## config.mk

```make
export PLATFORM = ihp-sg13g2
export DESIGN_NAME = axis_conv_input_joiner
export DESIGN_NICKNAME = d
export VERILOG_FILES = /design/src/rtl/axis_conv_input_joiner.sv
export SDC_FILE = /design/constraint.sdc
export NUM_CORES = 1
export LEC_CHECK = 0
export BUFFER_PORTS_ARGS = -buffer_cell sg13g2_buf_2
export CORE_MARGIN = 35
export CORE_UTILIZATION = 45
export CTS_BUF_LIST = sg13g2_buf_8
export DETAILED_ROUTE_END_ITERATION = 12
export HOLD_SLACK_MARGIN = 0.03
export PLACE_DENSITY = 0.68
export SYNTH_ARGS = -nofsm -noshare
export SYNTH_HDL_FRONTEND = slang
export SYNTH_SLANG_ARGS = --single-unit
```

## constraint.sdc

```tcl
create_clock -name aclk -period 1.2 [get_ports aclk]
set_input_delay 0.24 -clock aclk [delete_from_list [all_inputs] [get_ports aclk]]
set_output_delay 0.24 -clock aclk [all_outputs]
set_load 0.005 [all_outputs]
```

## src/rtl/axis_conv_input_joiner.sv

```systemverilog
// rtl/axis_conv_input_joiner.sv - joins COPIES pixel streams and one weight stream into one registered beat
// Optional copy-user consistency check enabled by defining JOINER_USER_CHECK_EN.
module axis_conv_input_joiner #(
    parameter int COPIES         = 2,
    parameter int PIX_WIDTH      = 64,
    parameter int PIX_USER_WIDTH = 8,
    parameter int W_WIDTH        = 128,
    parameter int W_USER_WIDTH   = 8,
    parameter int FIFO_DEPTH     = 4,
    parameter int CNT_WIDTH      = 16
) (
    input  logic                                 aclk,
    input  logic                                 aresetn,
    input  logic [COPIES-1:0]                    s_axis_pixels_tvalid,
    output logic [COPIES-1:0]                    s_axis_pixels_tready,
    input  logic [COPIES*PIX_WIDTH-1:0]          s_axis_pixels_tdata,
    input  logic [COPIES*PIX_USER_WIDTH-1:0]     s_axis_pixels_tuser,
    input  logic                                 s_axis_weights_tvalid,
    output logic                                 s_axis_weights_tready,
    input  logic                                 s_axis_weights_tlast,
    input  logic [W_WIDTH-1:0]                   s_axis_weights_tdata,
    input  logic [W_USER_WIDTH-1:0]              s_axis_weights_tuser,
    output logic                                 m_axis_tvalid,
    input  logic                                 m_axis_tready,
    output logic                                 m_axis_tlast,
    output logic [COPIES*PIX_WIDTH-1:0]          m_axis_pixels_tdata,
    output logic [W_WIDTH-1:0]                   m_axis_weights_tdata,
    output logic [W_USER_WIDTH+PIX_USER_WIDTH-1:0] m_axis_tuser,
    output logic [CNT_WIDTH-1:0]                 beat_count,
    output logic                                 err_user_mismatch
);

    localparam int AW = (FIFO_DEPTH > 1) ? $clog2(FIFO_DEPTH) : 1;
    localparam int CW = AW + 1;
    localparam logic [CW-1:0] FULL = CW'(FIFO_DEPTH);
    localparam int WW = W_WIDTH + W_USER_WIDTH + 1;
    localparam int UW = W_USER_WIDTH + PIX_USER_WIDTH;
`ifdef JOINER_USER_CHECK_EN
    localparam int UC = COPIES;
`else
    // Only copy 0 user travels to the output, so the other copies' users are not buffered.
    localparam int UC = 1;
`endif

    logic [PIX_WIDTH-1:0]      r_pix_mem [COPIES][FIFO_DEPTH];
    logic [PIX_USER_WIDTH-1:0] r_usr_mem [UC][FIFO_DEPTH];
    logic [AW-1:0]             r_pix_wr  [COPIES];
    logic [AW-1:0]             r_pix_rd  [COPIES];
    logic [CW-1:0]             r_pix_cnt [COPIES];
    logic [COPIES-1:0]         r_pix_tready;

    logic [WW-1:0]             r_w_mem [FIFO_DEPTH];
    logic [AW-1:0]             r_w_wr;
    logic [AW-1:0]             r_w_rd;
    logic [CW-1:0]             r_w_cnt;
    logic                      r_w_tready;

    logic                      r_m_tvalid;
    logic                      r_m_tlast;
    logic [COPIES*PIX_WIDTH-1:0] r_m_pix;
    logic [W_WIDTH-1:0]        r_m_w;
    logic [UW-1:0]             r_m_tuser;
    logic [CNT_WIDTH-1:0]      r_beat_cnt;

    logic [COPIES-1:0]         w_pix_push;
    logic [COPIES-1:0]         w_pix_nonempty;
    logic [CW-1:0]             w_pix_cnt_nxt [COPIES];
    logic [COPIES*PIX_WIDTH-1:0] w_pix_head;
    logic [PIX_USER_WIDTH-1:0] w_usr_head [UC];
    logic                      w_w_push;
    logic                      w_w_nonempty;
    logic [CW-1:0]             w_w_cnt_nxt;
    logic [WW-1:0]             w_w_head;
    logic                      w_join;
    logic                      w_out_hs;

    assign w_pix_push     = s_axis_pixels_tvalid & r_pix_tready;
    assign w_w_push       = s_axis_weights_tvalid & r_w_tready;
    assign w_w_nonempty   = (r_w_cnt != '0);
    assign w_join         = (&w_pix_nonempty) & w_w_nonempty & (~r_m_tvalid | m_axis_tready);
    assign w_out_hs       = r_m_tvalid & m_axis_tready;
    assign w_w_head       = r_w_mem[r_w_rd];

    always_comb begin
        w_pix_head = '0;
        for (int c = 0; c < COPIES; c++) begin
            w_pix_nonempty[c] = (r_pix_cnt[c] != '0);
            w_pix_head[c*PIX_WIDTH +: PIX_WIDTH] = r_pix_mem[c][r_pix_rd[c]];
            w_pix_cnt_nxt[c] = r_pix_cnt[c];
            if (w_pix_push[c] && !w_join) begin
                w_pix_cnt_nxt[c] = r_pix_cnt[c] + 1'b1;
            end else if (!w_pix_push[c] && w_join) begin
                w_pix_cnt_nxt[c] = r_pix_cnt[c] - 1'b1;
            end
        end
        for (int u = 0; u < UC; u++) begin
            w_usr_head[u] = r_usr_mem[u][r_pix_rd[u]];
        end
    end

    always_comb begin
        w_w_cnt_nxt = r_w_cnt;
        if (w_w_push && !w_join) begin
            w_w_cnt_nxt = r_w_cnt + 1'b1;
        end else if (!w_w_push && w_join) begin
            w_w_cnt_nxt = r_w_cnt - 1'b1;
        end
    end

    // Ready is registered from the next occupancy so m_axis_tready never reaches s_tready combinationally.
    always_ff @(posedge aclk or negedge aresetn) begin
        if (!aresetn) begin
            for (int c = 0; c < COPIES; c++) begin
                r_pix_wr[c]  <= '0;
                r_pix_rd[c]  <= '0;
                r_pix_cnt[c] <= '0;
            end
            r_pix_tready <= '0;
        end else begin
            for (int c = 0; c < COPIES; c++) begin
                if (w_pix_push[c]) begin
                    r_pix_wr[c] <= r_pix_wr[c] + 1'b1;
                end
                if (w_join) begin
                    r_pix_rd[c] <= r_pix_rd[c] + 1'b1;
                end
                r_pix_cnt[c]    <= w_pix_cnt_nxt[c];
                r_pix_tready[c] <= (w_pix_cnt_nxt[c] != FULL);
            end
        end
    end

    always_ff @(posedge aclk) begin
        for (int c = 0; c < COPIES; c++) begin
            if (w_pix_push[c]) begin
                r_pix_mem[c][r_pix_wr[c]] <= s_axis_pixels_tdata[c*PIX_WIDTH +: PIX_WIDTH];
            end
        end
        for (int u = 0; u < UC; u++) begin
            if (w_pix_push[u]) begin
                r_usr_mem[u][r_pix_wr[u]] <= s_axis_pixels_tuser[u*PIX_USER_WIDTH +: PIX_USER_WIDTH];
            end
        end
        if (w_w_push) begin
            r_w_mem[r_w_wr] <= {s_axis_weights_tdata, s_axis_weights_tuser, s_axis_weights_tlast};
        end
    end

    always_ff @(posedge aclk or negedge aresetn) begin
        if (!aresetn) begin
            r_w_wr     <= '0;
            r_w_rd     <= '0;
            r_w_cnt    <= '0;
            r_w_tready <= 1'b0;
        end else begin
            if (w_w_push) begin
                r_w_wr <= r_w_wr + 1'b1;
            end
            if (w_join) begin
                r_w_rd <= r_w_rd + 1'b1;
            end
            r_w_cnt    <= w_w_cnt_nxt;
            r_w_tready <= (w_w_cnt_nxt != FULL);
        end
    end

    always_ff @(posedge aclk or negedge aresetn) begin
        if (!aresetn) begin
            r_m_tvalid <= 1'b0;
            r_m_tlast  <= 1'b0;
            r_m_pix    <= '0;
            r_m_w      <= '0;
            r_m_tuser  <= '0;
        end else if (w_join) begin
            r_m_tvalid <= 1'b1;
            r_m_tlast  <= w_w_head[0];
            r_m_pix    <= w_pix_head;
            r_m_w      <= w_w_head[WW-1 -: W_WIDTH];
            r_m_tuser  <= {w_w_head[W_USER_WIDTH:1], w_usr_head[0]};
        end else if (m_axis_tready) begin
            r_m_tvalid <= 1'b0;
        end
    end

    always_ff @(posedge aclk or negedge aresetn) begin
        if (!aresetn) begin
            r_beat_cnt <= '0;
        end else if (w_out_hs) begin
            if (r_m_tlast) begin
                r_beat_cnt <= '0;
            end else if (r_beat_cnt != '1) begin
                r_beat_cnt <= r_beat_cnt + 1'b1;
            end
        end
    end

`ifdef JOINER_USER_CHECK_EN
    logic r_err;
    logic w_usr_mismatch;

    always_comb begin
        w_usr_mismatch = 1'b0;
        for (int u = 1; u < UC; u++) begin
            if (w_usr_head[u] != w_usr_head[0]) begin
                w_usr_mismatch = 1'b1;
            end
        end
    end

    always_ff @(posedge aclk or negedge aresetn) begin
        if (!aresetn) begin
            r_err <= 1'b0;
        end else if (w_join && w_usr_mismatch) begin
            r_err <= 1'b1;
        end
    end

    assign err_user_mismatch = r_err;
`else
    assign err_user_mismatch = 1'b0;

    generate
        if (COPIES > 1) begin : g_drop_user
            logic w_unused_user;
            assign w_unused_user = ^s_axis_pixels_tuser[COPIES*PIX_USER_WIDTH-1:PIX_USER_WIDTH];
        end
    endgenerate
`endif

    assign s_axis_pixels_tready  = r_pix_tready;
    assign s_axis_weights_tready = r_w_tready;
    assign m_axis_tvalid         = r_m_tvalid;
    assign m_axis_tlast          = r_m_tlast;
    assign m_axis_pixels_tdata   = r_m_pix;
    assign m_axis_weights_tdata  = r_m_w;
    assign m_axis_tuser          = r_m_tvalid ? r_m_tuser : '0;
    assign beat_count            = r_beat_cnt;

endmodule

```

==> flow_summary.ini <==
[run_status]
status = complete, but fails checks
failed_checks = max-fanout violations, negative setup slack

[floorplan]
die_h_um = 565
core-area_um2 = 243000
io-pin-count = 581
initial_core_util_pct = 45.3
die_w_um = 565
dieArea_um2 = 319000
taps = 0
core.rowCount = 130

[power_and_ir_drop]
ir_drop_uv = 24500
power_density_nw_per_um2 = 1410
power_leakage_uw = 7.67

[clock_network]
cts_inserted_buffers = 226
clockBufferDepth = 4
h-tree-depth = 5
root_buffer = buf_8
cts_tree = built
cts.clk_slew.worst_paths_ps = 30
clk_latency_ps = 500
clock-sinks = 1406

[global_routing]
grt_pass1_vias = 39200
grt_first_pass_wirelength_mm = 310
grt_antenna_before_repair = 2
gr-total-overflow = 0
grt_max_degree = 17
grt_usage_pct = 8.33

[setup_path]
start_kind = flop
cp.required_ps = 960
r2r_end = r_pix_cnt[4]
endpoint_kind = primary output
startpoint = m_axis_tvalid
r2r_slack_ps = -40
r2r_cells = 9
cp_data_arrival_time_ps = 1100
worstPathMaxFanout = 8
worstSetupPathType = flop to primary output
r2r_start = m_axis_tvalid

[detailed_routing]
viasPerCell = 5.68
wl_metal3_mm = 96.5
firstDrtPassIters = 4
routed_wl_mm = 211
ant_nets = 0
wl_metal2_mm = 113
wl_metal4_um = 860
drt_iter0_drc = 1264
vias = 34100
drc_errors = 0
routed.top_layer = Metal5
detail_route.wl_per_cell_um = 35.1

[final_layout]
n_fill_cell = 11500
final_area_um2 = 140000
layoutNonFillerInstCount = 6003
post_route_cells_drive_above_1_share_pct = 21.9
antenna-diode-count = 0
areaGrowthSynthToFinish_pct = 27.4
nets = 6274

[yosys]
synthesis.area_um2 = 110000
netlist_instances = 3524
yosysSeqAreaShare_pct = 62.5
synth_top_area_share_pct = 62.5
yosys.cell_count.top_type = dfrbpq_1
yosysWarnings = 2
ys_seq_elements = 1406
yosysTopAreaCell = dfrbpq_1
ys_top_cells_by_count = 1406 x dfrbpq_1, 1365 x mux2_1, 273 x mux4_1, 79 x buf_8, 73 x buf_4
synth.area.top_cells = dfrbpq_1 63%, mux2_1 22%, mux4_1 9.4%
syn_area_per_cell_um2 = 31.3
synth_cell_types = 39
synthFlopType = dfrbpq_1

[place]
placed_cell_area_um2 = 128000
place_inst = 5437
place.gp.congestion = 0.534
pre_cts_ws_ps = -495
port_buffers = 571
hpwl_mm = 164

[timing]
max-slew-margin-rel_pct = 87.3
finalCritPeriodShare_pct = 111
layout_min_cycle_time_ps = 1340
final.setup_skew_ps = 13.7
drv_fanout = 1
fmax_ghz = 0.749
worstMarginPinSlew_ps = 318
rsz0062_at_grt = yes
drv_slew = 0
setup_slack_ps = -135
hold_viol_final = 0
finalSetupViolCount = 37

[min_path]
hold_end = r_pix_wr[2]
whs_path_depth = 4
hold_class = primary input to flop
min_from = s_axis_pixels_tvalid[0]

[flow_run]
maxCapViolations = 0
==> routing by layer <==
layer | track usage (%) | vias to the layer above
Metal4 | 0.00255 | 4
Metal1 | - | 18300
Metal5 | 0 | -
Metal3 | 14.1 | 132
Metal2 | 19.7 | 15600
==> timing repair <==
item / in CTS / in global routing
pin swaps: 2 / 12
setup buffers: 8 / 38
hold buffers: 277 / 0
gates resized for setup: 93 / 145
endpoints found under the setup margin: 449 / 744
hold endpoints to repair: 1097 / 0
==> through the flow <==
| step | hold slack, ps | TNS (ps) | power, uW | util, % |
|---|---|---|---|---|
| after floorplan | 294 | -8.55 | 147000 | - |
| after global placement | 307 | -156550 | 166000 | 52.5 |
| after detailed placement | 308 | -163830 | 167000 | 52.5 |
| after CTS | 33.7 | -20080 | 197000 | 57.2 |
| after global routing | 33.0 | -25570 | 206000 | 57.7 |
| final | 133 | -2080 | 198000 | 57.7 |
==> worst max path at each step <==
stage / depth (start not counted) / to
floorplan: 9 / beat_count[10]
detailed placement: 7 / m_axis_pixels_tdata[35]
global route: 5 / m_axis_tuser[11]
CTS: 5 / m_axis_tuser[13]
global placement: 7 / m_axis_pixels_tdata[46]
finish: 5 / m_axis_tuser[14]
==> critical path, stage by stage (launching register included) <==
cell and delay, ps:
dfrbpq_2 190, buf_8 90, buf_16 80, buf_16 70, and2_1 80, buf_2 80
==> registers in the layout (all words and copies together), names as in the netlist <==
register               cells
beat_count                16
m_axis_pixels_tdata      128
m_axis_tlast               1
m_axis_tvalid              1
m_axis_weights_tdata     128
r_m_tuser                 16
r_pix_cnt                  6
r_pix_mem                512
r_pix_rd                   4
r_pix_wr                   4
r_usr_mem                 32
r_w_cnt                    3
r_w_mem                  548
r_w_rd                     2
r_w_wr                     2
s_axis_pixels_tready       2
s_axis_weights_tready      1
==> cells by family (layout without fill, tap and decap cells) <==
family                    after synthesis  count (layout)  share of synthesized area, %
muxes                                1638            1638                          31.9
DFF                                  1406            1406                          62.5
buffers and inverters                 278            1666                          3.64
and+or+nand+nor                       135             135                          1.18
AOI/OAI and AO/OA                      41              41                         0.377
xor gates and xnor gates               24              24                         0.316
other                                   2            1093                        0.0132
==> layout make-up <==
type,count,area [um^2],area share (%)
inverters,9,49.0,0.0349
clock inverters,1,10.9,0.00776
tie cells,1093,7930,5.65
clock buffers,243,5730,4.09
multi-input cells,1838,37300,26.6
repair buffers,1413,20300,14.5
flip-flops and latches,1406,68900,49.1
==> cells in the final DEF, fill, tap and decap left out, drive strengths merged, types with 4 or more instances in the layout <==
cell / instances
nor2: 17
mux2: 1365
a22oi: 9
nand3: 7
nand2b: 10
dfrbpq: 1406
buf: 1379
a21oi: 11
nand4: 4
and2: 24
o21ai: 15
mux4: 273
nor3: 29
nor2b: 6
xor2: 4
xnor2: 20
inv: 10
dlygate4sd3: 277
tiehi: 1092
nand2: 26
==> where the power goes <==
group	internal [uW]	switching (uW)	total (uW)
Clock	14900	11900	26800
Sequential	97000	8100	105000
Combinational	43800	22100	65900
Total	156000	42100	198000
(Power assumes the default switching activity.)
